### src/rtl/construct_data_if.sv
// Stream bundle for construct_data: narrow pixel input side and wide packed-word output side.
//   ivalid/idata/iready : pixel stream into the packer
//   ovalid/oready       : packed-word handshake toward the write-data FIFO
//   odata/omask/olast   : packed word, byte-valid mask (bit ISIZE/8-1 = MSB byte), flush marker
// slave modport is the packer, master modport is the surrounding logic.
interface construct_data_if #(
   parameter int unsigned ISIZE = 256,
   parameter int unsigned OSIZE = 24
);
   logic                 ivalid;
   logic [OSIZE-1:0]     idata;
   logic                 iready;
   logic                 ovalid;
   logic                 oready;
   logic [ISIZE-1:0]     odata;
   logic [ISIZE/8-1:0]   omask;
   logic                 olast;

   modport slave (
      input  ivalid, idata, oready,
      output iready, ovalid, odata, omask, olast
   );

   modport master (
      output ivalid, idata, oready,
      input  iready, ovalid, odata, omask, olast
   );
endinterface

### src/rtl/construct_data.sv
// Packs OSIZE-bit pixels MSB-first, bit-continuously, into ISIZE-bit bus words.
// Ports:
//   clock  : rising-edge clock
//   rst    : synchronous active-high reset
//   ialign : drop the partial word, restart packing at bit ISIZE-1
//   flush  : emit the pending partial word zero-padded with olast=1
//   bus    : construct_data_if.slave (pixel in, packed word out)
// iready is combinational: a full word leaving the accumulator frees room for the
// pixel accepted in the same cycle, so the stream runs without bubbles.
module construct_data #(
   parameter int unsigned ISIZE = 256,
   parameter int unsigned OSIZE = 24
) (
   input  logic            clock,
   input  logic            rst,
   input  logic            ialign,
   input  logic            flush,
   construct_data_if.slave bus
);

   localparam int unsigned AW = ISIZE + OSIZE;
   localparam int unsigned FW = $clog2(AW + 1);
   localparam int unsigned NB = ISIZE / 8;

   logic [AW-1:0]    acc_q, acc_d;
   logic [FW-1:0]    fill_q, fill_d;
   logic             flush_pend_q, flush_pend_d;
   logic             ovalid_q, ovalid_d;
   logic [ISIZE-1:0] odata_q, odata_d;
   logic [NB-1:0]    omask_q, omask_d;
   logic             olast_q, olast_d;

   logic             slot_free;
   logic             full;
   logic             move;
   logic             emit;
   logic             iready;
   logic             accept;
   logic [FW-1:0]    fill_mv;
   logic [FW-1:0]    nbytes;
   logic [ISIZE-1:0] pad_keep;

   // Next-state: drain full words, insert pixels, flush partial word, realign
   always_comb begin
      acc_d        = acc_q;
      fill_d       = fill_q;
      flush_pend_d = flush_pend_q;
      ovalid_d     = ovalid_q;
      odata_d      = odata_q;
      omask_d      = omask_q;
      olast_d      = olast_q;

      slot_free = !ovalid_q || bus.oready;
      full      = fill_q >= FW'(ISIZE);
      move      = full && slot_free && !ialign;
      emit      = flush_pend_q && !full && (fill_q != '0) && slot_free && !ialign;
      iready    = !rst && !ialign && !flush_pend_q && (!full || move);
      accept    = bus.ivalid && iready;
      fill_mv   = move ? fill_q - FW'(ISIZE) : fill_q;
      nbytes    = (fill_q + FW'(7)) >> 3;
      pad_keep  = ~({ISIZE{1'b1}} >> fill_q);

      if (bus.oready) begin
         ovalid_d = 1'b0;
      end

      if (move) begin
         ovalid_d = 1'b1;
         odata_d  = acc_q[AW-1 -: ISIZE];
         omask_d  = '1;
         olast_d  = flush_pend_q && (fill_q == FW'(ISIZE));
         acc_d    = acc_q << ISIZE;
         if (flush_pend_q && (fill_q == FW'(ISIZE))) begin
            flush_pend_d = 1'b0;
         end
      end

      // Bits below fill are always zero, so OR-insertion is safe
      if (accept) begin
         acc_d  = acc_d | ({bus.idata, {ISIZE{1'b0}}} >> fill_mv);
         fill_d = fill_mv + FW'(OSIZE);
      end else begin
         fill_d = fill_mv;
      end

      if (emit) begin
         ovalid_d     = 1'b1;
         odata_d      = acc_q[AW-1 -: ISIZE] & pad_keep;
         omask_d      = ~({NB{1'b1}} >> nbytes);
         olast_d      = 1'b1;
         acc_d        = '0;
         fill_d       = '0;
         flush_pend_d = 1'b0;
      end

      // Nothing left to flush: retire the request silently
      if (flush_pend_q && (fill_q == '0)) begin
         flush_pend_d = 1'b0;
      end

      if (flush) begin
         flush_pend_d = 1'b1;
      end

      // Realign wins over flush and input; the output register is untouched
      if (ialign) begin
         acc_d        = '0;
         fill_d       = '0;
         flush_pend_d = 1'b0;
      end
   end

   // State registers
   always_ff @(posedge clock) begin
      if (rst) begin
         acc_q        <= '0;
         fill_q       <= '0;
         flush_pend_q <= 1'b0;
         ovalid_q     <= 1'b0;
         odata_q      <= '0;
         omask_q      <= '0;
         olast_q      <= 1'b0;
      end else begin
         acc_q        <= acc_d;
         fill_q       <= fill_d;
         flush_pend_q <= flush_pend_d;
         ovalid_q     <= ovalid_d;
         odata_q      <= odata_d;
         omask_q      <= omask_d;
         olast_q      <= olast_d;
      end
   end

   assign bus.iready = iready;
   assign bus.ovalid = ovalid_q;
   assign bus.odata  = odata_q;
   assign bus.omask  = omask_q;
   assign bus.olast  = olast_q;

endmodule
### src/flat_wrapper.sv
// flat-port wrapper written by rule: the top's interface ports become plain ports
module construct_data_flat 
#(
   parameter int unsigned ISIZE = 256,
   parameter int unsigned OSIZE = 24
)
  (clock, rst, ialign, flush, bus_ivalid, bus_idata, bus_oready, bus_iready, bus_ovalid, bus_odata, bus_omask, bus_olast);
  construct_data_if #(.ISIZE(ISIZE), .OSIZE(OSIZE)) bus_i ();
  input  logic clock;
  input  logic rst;
  input  logic ialign;
  input  logic flush;
  input wire logic [$bits(bus_i.ivalid)-1:0] bus_ivalid;
  input wire logic [$bits(bus_i.idata)-1:0] bus_idata;
  input wire logic [$bits(bus_i.oready)-1:0] bus_oready;
  output wire logic [$bits(bus_i.iready)-1:0] bus_iready;
  output wire logic [$bits(bus_i.ovalid)-1:0] bus_ovalid;
  output wire logic [$bits(bus_i.odata)-1:0] bus_odata;
  output wire logic [$bits(bus_i.omask)-1:0] bus_omask;
  output wire logic [$bits(bus_i.olast)-1:0] bus_olast;
  assign bus_i.ivalid = bus_ivalid;
  assign bus_i.idata = bus_idata;
  assign bus_i.oready = bus_oready;
  assign bus_iready = bus_i.iready;
  assign bus_ovalid = bus_i.ovalid;
  assign bus_odata = bus_i.odata;
  assign bus_omask = bus_i.omask;
  assign bus_olast = bus_i.olast;
  construct_data #(.ISIZE(ISIZE), .OSIZE(OSIZE)) u_core (.clock(clock), .rst(rst), .ialign(ialign), .flush(flush), .bus(bus_i));
endmodule
### config.mk
export PLATFORM = asap7
export DESIGN_NAME = construct_data_flat
export DESIGN_NICKNAME = d
export VERILOG_FILES = /design/src/rtl/construct_data_if.sv /design/src/rtl/construct_data.sv /design/src/flat_wrapper.sv
export SDC_FILE = /design/constraint.sdc
export NUM_CORES = 1
export LEC_CHECK = 0
export BUFFER_PORTS_ARGS = -buffer_cell BUFx2_ASAP7_75t_R
export CAP_MARGIN = 20
export CORE_UTILIZATION = 60
export CORNER = BC
export DETAILED_ROUTE_END_ITERATION = 7
export GPL_TIMING_DRIVEN = 0
export PLACE_DENSITY = 0.79
export SKIP_LAST_GASP = 1
export SLEW_MARGIN = 20
export SYNTH_ARGS = -nofsm -noshare
export SYNTH_HDL_FRONTEND = slang
export SYNTH_SLANG_ARGS = --single-unit
export TNS_END_PERCENT = 30
### constraint.sdc
# times in ps, capacitances in fF
create_clock -name clock -period 580 [get_ports clock]
set_input_delay 116 -clock clock [delete_from_list [all_inputs] [get_ports clock]]
set_output_delay 116 -clock clock [all_outputs]
set_load 0.5 [all_outputs]
* Yosys cells after proc, flatten, opt, wreduce, memory -nomap -nowiden
Index checks and enable logic that the tools add are counted.
** Word-level totals
- Bits in registers :: 580
- Input bits :: 30
- Output and inout bits :: 291
- Logic and storage cells :: 65
** Operators by class
- Add/subtract/negate cells :: 3
- $lt $le $gt $ge :: 1
- Eq/ne operators :: 1
- Shift operators :: 3
- Multiplexer cells :: 18
- Bitwise operators :: 4
- Reduce and logical (&&, ||, !) cells :: 28
** Operator list (count)
- $mux 280 :: 2
- $mux 256 :: 2
- $or 280x280->280 :: 1
- $shr 280x9->280 :: 1
- $and 256x256->256 :: 1
- $not 256->256 :: 1
- $shr 256x9->256 const A :: 1
- $mux 32 :: 2
- $not 32->32 :: 1
- $shr 32x6->32 const A :: 1
- $mux 9 :: 2
- $logic_and 1x1->1 :: 12
- $mux 1 :: 10
- $add 9x3->9 const B :: 1
- $add 9x5->9 const B :: 1
- $eq 9x9->1 const B :: 1
- $ge 9x9->1 const B :: 1
- $logic_not 9->1 :: 1
- $reduce_bool 9->1 :: 1
- $sub 9x9->9 const B :: 1
- $reduce_bool 4->1 :: 2
- $logic_not 1->1 :: 5
- $reduce_bool 3->1 :: 1
- $reduce_or 3->1 :: 1
- 4 further kinds :: 5

* Depth between registers and ports, before layout
Gate-level depths: netlist of the first run.
- Depth after elaboration :: 9
- Depth in mapped cells :: 10
- Mapped depth without buffers :: 5

* Least setup slack after synthesis of the first run
OpenSTA, ideal clock, no wires.
- Path kind :: input to register
- Start :: input ialign
- End :: register u_core.acc_q[238]
- Setup time :: 15.0 ps
- Arrival time :: 289.5 ps
- Required time :: 565.0 ps
- Path slack :: 275.5 ps
- Stages on the path :: 8
- Path buffers :: 3
- Cell sequence :: BUFx2 > NOR2x1 > AND4x1 > BUFx3 > NAND2x1 > BUFx2 > OAI22x1 > AND2x2
** Between the ends
- Longest elaborated chain between the ends :: 6
- Elaborated cells between the ends (all ways) :: 14
- Classes of those cells :: shift (1); mux (3); bitwise (1); reduce/logical (9)
** RTL lines
- start, declared :: RTL line flat_wrapper.sv:11 : input logic ialign;
- $logic_not 1->1 :: RTL line construct_data.sv:55, construct_data.sv:56, construct_data.sv:57
- $logic_and 1x1->1 (on tied branches) :: RTL line construct_data.sv:55, construct_data.sv:57
- $mux 9, or another cell as far along :: RTL line construct_data.sv:59 : fill_mv = move ? fill_q - FW'(ISIZE) : fill_q;
- $shr 280x9->280 / $logic_and 1x1->1 (equally long branches) :: RTL line construct_data.sv:80, construct_data.sv:57
- $or 280x280->280 / $logic_and 1x1->1 (equally long branches) :: RTL line construct_data.sv:80, construct_data.sv:58
- $mux 280 :: RTL line construct_data.sv:79 : if (accept) begin
- end signal, assigned :: RTL line construct_data.sv:116 : acc_q <= '0;
- end signal, assigned :: RTL line construct_data.sv:124 : acc_q <= acc_d;
- end, declared :: RTL line construct_data.sv:25 : logic [AW-1:0] acc_q, acc_d;
Parallel ways exist; a longest one is shown, timed or not.
A chain may end at the register's enable or synchronous reset.

* Worst setup path after layout of the first run
- Start :: input ialign
- End :: output bus_iready
** Between the ends
- Longest elaborated chain between the ends :: 4
- Elaborated cells between the ends (all ways) :: 6
- Classes of those cells :: reduce/logical (6)
** RTL lines
- $logic_not 1->1 * :: RTL line construct_data.sv:55, construct_data.sv:57
- $logic_and 1x1->1 (on tied branches) :: RTL line construct_data.sv:57, construct_data.sv:55
- $logic_and 1x1->1 / $logic_or 1x1->1 (equally long branches) :: RTL line construct_data.sv:57 : iready = !rst && !ialign && !flush_pend_q && (!full || move);
- $logic_and 1x1->1 * :: RTL line construct_data.sv:57
- end, declared :: RTL line flat_wrapper.sv:16 : output wire logic [$bits(bus_i.iready)-1:0] bus_iready;
Every way passes the cells marked *; elsewhere a longest branch is shown, timed or not.

==> summary.md, run 1 <==
| Metric | Value |
|---|---|
| Setup-failing EPs final | 0 |
| Root Buffer | BUFx8 |
| Final Util | 67.5% |
| Total of max-cap violations | 0 |
| Starting Density | 60.5% |
| Setup Fix Bufs, Post-CTS | 0 |
| Final hold slack | 29.8 ps |
| Worst EP required | 464 ps |
| Detailed-router iteration count before antenna repair | 4 |
| Relative slew slack | 62.2% |
| # fillers | 2880 |
| Synth top area cells | DFFHQNx1, OAI22x1, AND2x2 |
| Post-CTS sizing | 0 |
| Die area | 684 sq um |
| Clock insertion delay at the later pin of the skew report | 77 ps |
| Power consumption | 0.00271 W |
| DPL Wire Length | 7270 microns |
| DRC violations left | 0 |
| CTS tree | built |
| Synthesized area per cell | 0.141 sq um |
| Cell accounting for the most synthesized area | DFFHQNx1 |
| WL final | 9380 microns |
| Drt wl/cell | 3.10 microns |
| Synth-to-layout area growth | 11.7% |
| Startpoint Class | input pin |
| Netlist cell types | 35 |
| Clk slew on worst S/H paths | 18 ps |
| Net count after synthesis | 2510 |
| Vias in the first global route | 22800 |
| Final Cycle Share | 56.1% |
| TNS Setup | 0 ps |
| Final Hold Fails | 0 |
| Number of buffers created by CTS | 28 |
| Largest net degree at the start of global routing | 28 |
| Final instance area | 391 sq um |
| Synth Register Bits | 577 |
| FP Rows | 89 |
| Ys Warns | 1 |
| Gr usage total | 16.0% |
| Final Wtd Congestion | 0.654 |
| Hold_buf cts | 0 |
| Die Span X | 26.1 microns |
| Grt total ovfl | 0 |
| Iter 0 DRT Violations | 564 |
| WP data arrival | 209 ps |
| CP endpoint kind | output port |
| Post-DR vias/cell | 8.34 |
| RSZ-0062 raised after global routing | false |
| Synth Cell Area | 350 sq um |
| Cells after Synth | 2480 |
| Fmax | 3070 MHz |
| Share of the yosys chip area belonging to registers | 48.1% |
| Critical path class | in -> out |
| First-pass GRT wire length | 13400 microns |
| Die H | 26.1 microns |
| Share of layout cells above drive strength 1 | 37.7% |
| Core Area | 579 sq um |
| Buffer depth of the longest clock path | 3 |
| Fin nets | 2859 |
| Status | finished clean |
| Top cell type's share of synthesized area | 48.1% |
| PD cells | 6940 nW/um^2 |
| # port buffers | 319 |
| ANT cells | 0 |
| Clock Sinks | 577 |
| Worst-Margin Slew | 121 ps |
| CTS H-tree depth | 1 |
| Clock skew | 8.57 ps |
| Num ports | 321 |
| Worst ir drop on vdd | 0.00299 V |
| Fin. max-slew vios | 0 |
| CP Max Fanout | 9 |
| Final Critical Period | 325 ps |
| Remaining antenna violation count | 0 |
| Vias | 25300 |
| Hold Path Class | reg -> reg |
| Area after DPL | 378 sq um |
| Leakage | 248 nW |
report_power, final:
part / leakage [nW] / switching, W / internal (W) / total, W
clock network: 11.9 / 0.000539 / 0.000553 / 0.00109
logic: 141 / 0.0000873 / 0.0000342 / 0.000122
registers: 95.2 / 0.000000860 / 0.00150 / 0.00150
flip-flops by register name (all words and copies together), names as in the netlist:
signal and flops:
u_core.fill_q 6, u_core.bus.olast 1, u_core.flush_pend_q 1, u_core.bus.omask 32, u_core.bus.odata 256, u_core.acc_q 280
u_core.bus.ovalid 1
layout by cell type (no fill, tap or decap), types with 15 or more instances in the layout:
cell / Yosys / routed
DFFHQNx1: 577 / 577
OR4x1: 17 / 17
OR2x2: 22 / 22
BUFx16f: 0 / 26
OA21x2: 57 / 57
BUFx2: 167 / 488
AOI21x1: 23 / 23
AND3x1: 30 / 30
AND2x2: 391 / 391
OR3x1: 48 / 48
AOI22x1: 24 / 24
AO32x1: 106 / 106
OAI22x1: 384 / 384
NOR2x1: 73 / 73
BUFx3: 27 / 27
AO21x1: 57 / 57
INVx1: 363 / 363
NAND2x1: 26 / 26
OA211x2: 15 / 15
OAI21x1: 21 / 21
layout make-up:
cell class | instances | area [sq um] | share of cell area [%]
Sequential cell | 577 | 168 | 43.0
Multi-Input combinational cell | 1331 | 148 | 37.9
Timing Repair Buffer | 319 | 23.3 | 5.95
Buffer | 209 | 17.5 | 4.47
Inverter | 363 | 15.9 | 4.06
Clock buffer | 41 | 11.1 | 2.83
Tap cell | 178 | 5.19 | 1.33
Clock inverter | 11 | 1.49 | 0.380
worst paths after layout:
path                                         endpoint              start  cells past startpoint  slack (ps)
worst max-delay path                       bus_iready             ialign                      4         255
worst min-delay path             u_core.bus.odata[50]   u_core.acc_q[74]                      1          30
worst max register to register  u_core.bus.odata[112]  u_core.bus.ovalid                      9         308
worst min register to register   u_core.bus.odata[50]   u_core.acc_q[74]                      1          30
metrics by stage:
step                std cells  worst slack (ps)
floorplan                2480               276
global placement         2977               241
detailed placement       2977               239
CTS                      3029               257
global route             3029               253
finish                   3029               255
metal layers:
metal	wire, microns	up-vias	track usage (%)
M7	7	-	0.115
M6	9	3	0.0921
M5	310	7	3.16
M4	1340	318	5.29
M3	4640	2077	34.0
M2	3080	13800	35.2
M1	-	9098	-
critical path, stage by stage:
cell and delay (ps):
BUFx2 20, NOR2x1 26, AND3x1 28, BUFx2 16
logic make-up (layout without fill, tap and decap cells):
| kind of cell | Yosys count | after routing | synth area share, % |
|---|---|---|---|
| fa+ha+maj | 1 | 1 | 0.0375 |
| xor+xnor | 2 | 2 | 0.0917 |
| compound gates | 704 | 704 | 26.3 |
| buf+inv | 572 | 943 | 9.53 |
| simple gates | 624 | 624 | 15.9 |
| flops | 577 | 577 | 48.1 |
synthesized netlist by cell type (all sizes together):
master	count
AOI211	2
AND5	5
OR3	48
NAND3	1
XNOR2	2
OR4	17
OR2	22
NOR3	2
AO21	57
DFFHQN	577
AOI22	24
AND3	30
OA211	15
BUF	209
MAJ	1
OAI22	384
OA33	1
AND4	3
AOI21	23
OA21	57
OR5	1
NOR2	74
AND2	391
AO32	106
NAND2	30
INV	363
AO221	14
OAI21	21
(Power assumes the default switching activity.)
==> run 2, diff against run 1 <==
--- a/config.mk
+++ b/config.mk
@@ -7,11 +7,11 @@
 export LEC_CHECK = 0
 export BUFFER_PORTS_ARGS = -buffer_cell BUFx2_ASAP7_75t_R
 export CAP_MARGIN = 20
-export CORE_UTILIZATION = 60
+export CORE_UTILIZATION = 53
 export CORNER = BC
 export DETAILED_ROUTE_END_ITERATION = 7
 export GPL_TIMING_DRIVEN = 0
-export PLACE_DENSITY = 0.79
+export PLACE_DENSITY = 0.74
 export SKIP_LAST_GASP = 1
 export SLEW_MARGIN = 20
 export SYNTH_ARGS = -nofsm -noshare
==> constraint.sdc (replaced) <==
# times in ps, capacitances in fF
create_clock -name clock -period 272 [get_ports clock]
set_input_delay 54.4 -clock clock [delete_from_list [all_inputs] [get_ports clock]]
set_output_delay 54.4 -clock clock [all_outputs]
set_load 0.5 [all_outputs]
==> run 2 against run 1 <==
Worst setup slack worse by 250 ps. Clock skew grew 4.3 ps. Cell count grew 2.0%. Combinational power increased by 110%. Die area increased by 12%. Via count shrank 0.25%.
==> summary.md, run 2 (same netlist as run 1, synthesis figures left out) <==
| Metric | Value |
|---|---|
| Relative slew slack | 60.0% |
| PD cells | 15000 nW/um^2 |
| Max FFs per register | 280 |
| Total of max-cap violations | 0 |
| Status | finished clean |
| Largest net degree at the start of global routing | 29 |
| Worst ir drop on vdd | 0.00811 V |
| Synth-to-layout area growth | 12.6% |
| First-pass GRT wire length | 13700 microns |
| Area after DPL | 380 sq um |
| Drt wl/cell | 3.11 microns |
| WL final | 9600 microns |
| Final Cycle Share | 96.9% |
| Commonest non-fill, non-tap cells in the layout | DFFHQNx1, BUFx2, AND2x2 |
| Detailed-router iteration count before antenna repair | 4 |
| ANT cells | 0 |
| Final Hold Fails | 0 |
| Commonest non-fill, non-tap cell in the layout | DFFHQNx1 |
| CP Max Fanout | 10 |
| CP endpoint kind | flop |
| Final Wtd Congestion | 0.645 |
| Post-DR vias/cell | 8.16 |
| Clock insertion delay at the later pin of the skew report | 83 ps |
| DRC violations left | 0 |
| Placed Cells | 3035 |
| Worst EP required | 333 ps |
| Clock skew | 12.9 ps |
| Power consumption | 0.00590 W |
| Core Area | 651 sq um |
| Startpoint Class | flop |
| Final Critical Period | 264 ps |
| DPL Wire Length | 7430 microns |
| Critical path class | reg -> reg |
| Fin cells | 3089 |
| WP data arrival | 325 ps |
| Setup-failing EPs final | 0 |
| Fmax | 3790 MHz |
| Grt total ovfl | 0 |
| Setup Fix Bufs, Post-CTS | 0 |
| Fin. max-slew vios | 0 |
| CTS tree | built |
| Clock Sinks | 577 |
| Worst-Margin Slew | 128 ps |
| Die area | 767 sq um |
| Gr usage total | 14.5% |
| FP Rows | 94 |
| RSZ-0062 raised after global routing | false |
| Clk slew on worst S/H paths | 16 ps |
| CTS H-tree depth | 1 |
| Num ports | 321 |
| Starting Density | 53.7% |
| # port buffers | 319 |
| Biggest register | u_core.acc_q |
| Vias | 25200 |
| Final Util | 60.5% |
| Die Span X | 27.7 microns |
| Buffer depth of the longest clock path | 3 |
| Final instance area | 394 sq um |
| Remaining antenna violation count | 0 |
| Die H | 27.7 microns |
| Hold Path Class | in -> reg |
| Vias in the first global route | 22400 |
| Root Buffer | BUFx8 |
| Share of layout cells above drive strength 1 | 37.9% |
| Fin nets | 2861 |
| Number of buffers created by CTS | 29 |
| Leakage | 249 nW |
| Iter 0 DRT Violations | 669 |
[run 2: critical path: stages, from the launching register on]
cell      delay [ps]
DFFHQNx1          55
NOR2x2            23
OR3x1             23
BUFx2             23
OR2x2             20
BUFx3             21
BUFx2             31
OR4x1             34
NAND2x1           11
[run 2: layout make-up]
class / count / area [sq um]
multi-input cells: 1331 / 149
plain buffers: 209 / 17.5
clock buffers: 39 / 11.4
inverters: 363 / 15.9
well taps: 236 / 6.88
fillers: 3297 / 257
flip-flops and latches: 577 / 168
repair buffers: 320 / 23.3
clock inverters: 14 / 2.10
[run 2: through the flow]
stage / setup slack (ps) / setup TNS [ps] / hold WS, ps
floorplan: 29.1 / 0 / 34.2
global placement: -5.19 / -142 / 35.0
detailed placement: -6.49 / -201 / 35.2
CTS: 3.96 / 0 / 0.0573
global route: 2.49 / 0 / 2.62
finish: 8.35 / 0 / 3.26
[run 2: layer usage]
| layer | track usage (%) | wire (microns) | share of wire [%] |
|---|---|---|---|
| M6 | 0 | 5 | 0.052 |
| M7 | 0 | 0 | 0 |
| M4 | 5.12 | 1330 | 14 |
| M3 | 30.1 | 4690 | 49 |
| M5 | 2.69 | 300 | 3.1 |
| M2 | 32.9 | 3270 | 34 |
[run 2: path summary, 6_finish.rpt]
| check | start | to | slack (ps) | cells after the start |
|---|---|---|---|---|
| setup / recovery | u_core.bus.ovalid | u_core.bus.odata[222] | 8 | 8 |
| hold / removal | bus_idata[1] | u_core.acc_q[9] | 3 | 3 |
| setup reg to reg | u_core.bus.ovalid | u_core.bus.odata[222] | 8 | 8 |
| hold reg to reg | u_core.acc_q[137] | u_core.bus.odata[113] | 24 | 1 |
[run 2: repair_timing]
item                                    4_1_cts  5_1_grt
endpoints found under the hold margin         1        0
hold buffers                                  1        0
gates resized for setup                       0        3
endpoints found under the setup margin        0       10
[run 2: power breakdown]
part	internal, W	switching, W	total [W]
clock network	0.00125	0.00120	0.00245
logic	0.0000733	0.000188	0.000261
registers	0.00319	0.00000183	0.00319
==> run 3, diff against run 2 <==
--- a/config.mk
+++ b/config.mk
@@ -5,6 +5,7 @@
 export SDC_FILE = /design/constraint.sdc
 export NUM_CORES = 1
 export LEC_CHECK = 0
+export ABC_CLOCK_PERIOD_IN_PS = 272
 export BUFFER_PORTS_ARGS = -buffer_cell BUFx2_ASAP7_75t_R
 export CAP_MARGIN = 20
 export CORE_UTILIZATION = 53
@@ -12,6 +13,7 @@
 export DETAILED_ROUTE_END_ITERATION = 7
 export GPL_TIMING_DRIVEN = 0
 export PLACE_DENSITY = 0.74
+export REMOVE_ABC_BUFFERS = 1
 export SKIP_LAST_GASP = 1
 export SLEW_MARGIN = 20
 export SYNTH_ARGS = -nofsm -noshare
==> run 3 against run 2 <==
The flow now finishes with violations (negative setup slack). Largest power group unchanged. First-iteration DRC count increased by 0.30%. Routed wire length decreased by 11%. Register-to-register slack got worse by 9 ps.
==> summary.md, run 3 (same netlist as run 1, synthesis figures left out) <==
| Metric | Value |
|---|---|
| Fin nets | 2732 |
| Hold depth | 3 |
| Die area | 767 sq um |
| Worst EP required | 336 ps |
| Commonest non-fill, non-tap cells in the layout | DFFHQNx1, AND2x2, OAI22x1 |
| Failing checks | negative setup slack |
| Worst reg2reg path depth | 7 |
| Slowest cell delay on critical path | 67 ps |
| Final Wtd Congestion | 0.600 |
| Largest net degree at the start of global routing | 61 |
| DPL Wire Length | 5890 microns |
| Buffer depth of the longest clock path | 3 |
| Biggest register | u_core.acc_q |
| Max FFs per register | 280 |
| Crit path max-delay cell type | OR5x2 |
| # port buffers | 320 |
| Largest delay share family, worst path | simple AND/OR/NAND/NOR gates |
| Starting Density | 53.7% |
| Hold Path Class | in -> reg |
| CP Launch Point | rst |
| Leakage | 254 nW |
| WP data arrival | 346 ps |
| Grt total ovfl | 0 |
| CTS tree | built |
| Combined area of the multi-input logic cells | 150 sq um |
| Clock Sinks | 577 |
| Power consumption | 0.00613 W |
| Num ports | 321 |
| Setup ws final | -9.34 ps |
| Vias | 24100 |
| Worst ir drop on vdd | 0.00669 V |
| # fillers | 3208 |
| PD cells | 15600 nW/um^2 |
| ANT cells | 0 |
| Clock insertion delay at the later pin of the skew report | 78 ps |
| Detailed-router iteration count before antenna repair | 4 |
| Iter 0 DRT Violations | 671 |
| Final Cycle Share | 103% |
| Relative slew slack | 57.3% |
| Vias in the first global route | 21600 |
| Critical path class | in -> reg |
| Fmax | 3550 MHz |
| Commonest non-fill, non-tap cell in the layout | DFFHQNx1 |
| Min-delay src | flush |
| CP Max Fanout | 39 |
| Drt wl/cell | 2.89 microns |
| Total of max-cap violations | 0 |
| WL final | 8560 microns |
| Die Span X | 27.7 microns |
| Die H | 27.7 microns |
| CP bufs+invs | 2 |
| Clock skew | 9.74 ps |
| Post-DR vias/cell | 8.13 |
| Share of layout cells above drive strength 1 | 36.3% |
| Crit-path cells | BUFx4 > BUFx16f > OR5x2 > OR4x2 > OAI22x1 > AND2x2 |
| Root Buffer | BUFx8 |
| Cell depth of the worst setup path | 6 |
| CTS H-tree depth | 1 |
| Core Area | 651 sq um |
| CP endpoint kind | flop |
| Synth-to-layout area growth | 12.5% |
| FP Rows | 94 |
| Worst-Margin Slew | 137 ps |
| First-pass GRT wire length | 12600 microns |
| Area after DPL | 373 sq um |
| Fin. max-slew vios | 0 |
| Gr usage total | 12.9% |
| DRC violations left | 0 |
| Setup-failing EPs final | 91 |
| RSZ-0062 raised after global routing | true |
| Status | complete, but fails checks |
| Final Hold Fails | 0 |
| Remaining antenna violation count | 0 |
| Startpoint Class | input pin |
| Final instance area | 393 sq um |
| Clk slew on worst S/H paths | 16 ps |
| Number of buffers created by CTS | 29 |
| Final Critical Period | 281 ps |
| FF-to-FF Start | u_core.fill_q[6] |
| Hold_buf cts | 0 |
| Reg area | 168 sq um |
==> run 3: changes by cell type in the layout (fill, tap and decap cells not counted), moves of 7 or more <==
cell,delta
OR4x2,+7
BUFx2,-170
BUFx3,+8
DFFHQNx1,-8
BUFx16f,+29
OR4x1,-7
==> run 3: final timing paths <==
check	to	slack, ps
setup reg to reg	u_core.acc_q[74]	-0.6
hold reg to reg	u_core.bus.odata[203]	30
setup / recovery	u_core.acc_q[102]	-9
hold / removal	u_core.flush_pend_q	6
==> run 3: layer usage <==
metal  wire (microns)  track usage, %
M6                  1               0
M2               3220            31.3
M4                993            3.07
M3               4010            25.4
M7                  1               0
M5                339            3.23
==> run 3: what timing repair did <==
| item | in CTS | in global routing |
|---|---|---|
| gates resized for setup | 36 | 13 |
| cloned | 5 | 1 |
| pin swaps | 3 | 9 |
| setup buffers | 21 | 21 |
| endpoints found under the setup margin | 573 | 345 |
==> run 3: where the power goes <==
group / total (W) / leakage [nW] / switching, W / internal (W)
clock: 0.00268 / 14.9 / 0.00116 / 0.00152
combinational: 0.000256 / 144 / 0.000173 / 0.0000837
sequential: 0.00319 / 95.7 / 0.00000211 / 0.00319
total: 0.00613 / 254 / 0.00134 / 0.00480
==> run 3: worst register-to-register path: stages, from the launching register on <==
cell,delay [ps]
DFFHQNx3,53
BUFx3,18
AND5x2,29
OR4x2,41
OA21x2,30
BUFx16f,21
BUFx16f,36
AND2x2,39
==> run 3: through the flow <==
stage	utilization [%]	TNS (ps)	instances	hold slack (ps)	worst slack, ps
2_1_floorplan	-	-250269	2271	34.2	-880
3_3_place_gp	55.7	-404090	2827	35.2	-1102
3_5_place_dp	57.3	-78162	2859	35.2	-266
4_1_cts	60.1	-188	2938	5.25	-8.28
5_1_grt	60.4	-53.9	2960	2.04	-7.87
6_report	60.4	-385	2960	6.04	-9.34
==> run 3: cell type report <==
type | count | area share (%)
Sequential cell | 577 | 42.8
Multi-Input combinational cell | 1337 | 38.1
Timing Repair Buffer | 394 | 9.49
Inverter | 363 | 4.06
Clock buffer | 45 | 3.58
Tap cell | 236 | 1.75
Clock inverter | 8 | 0.211
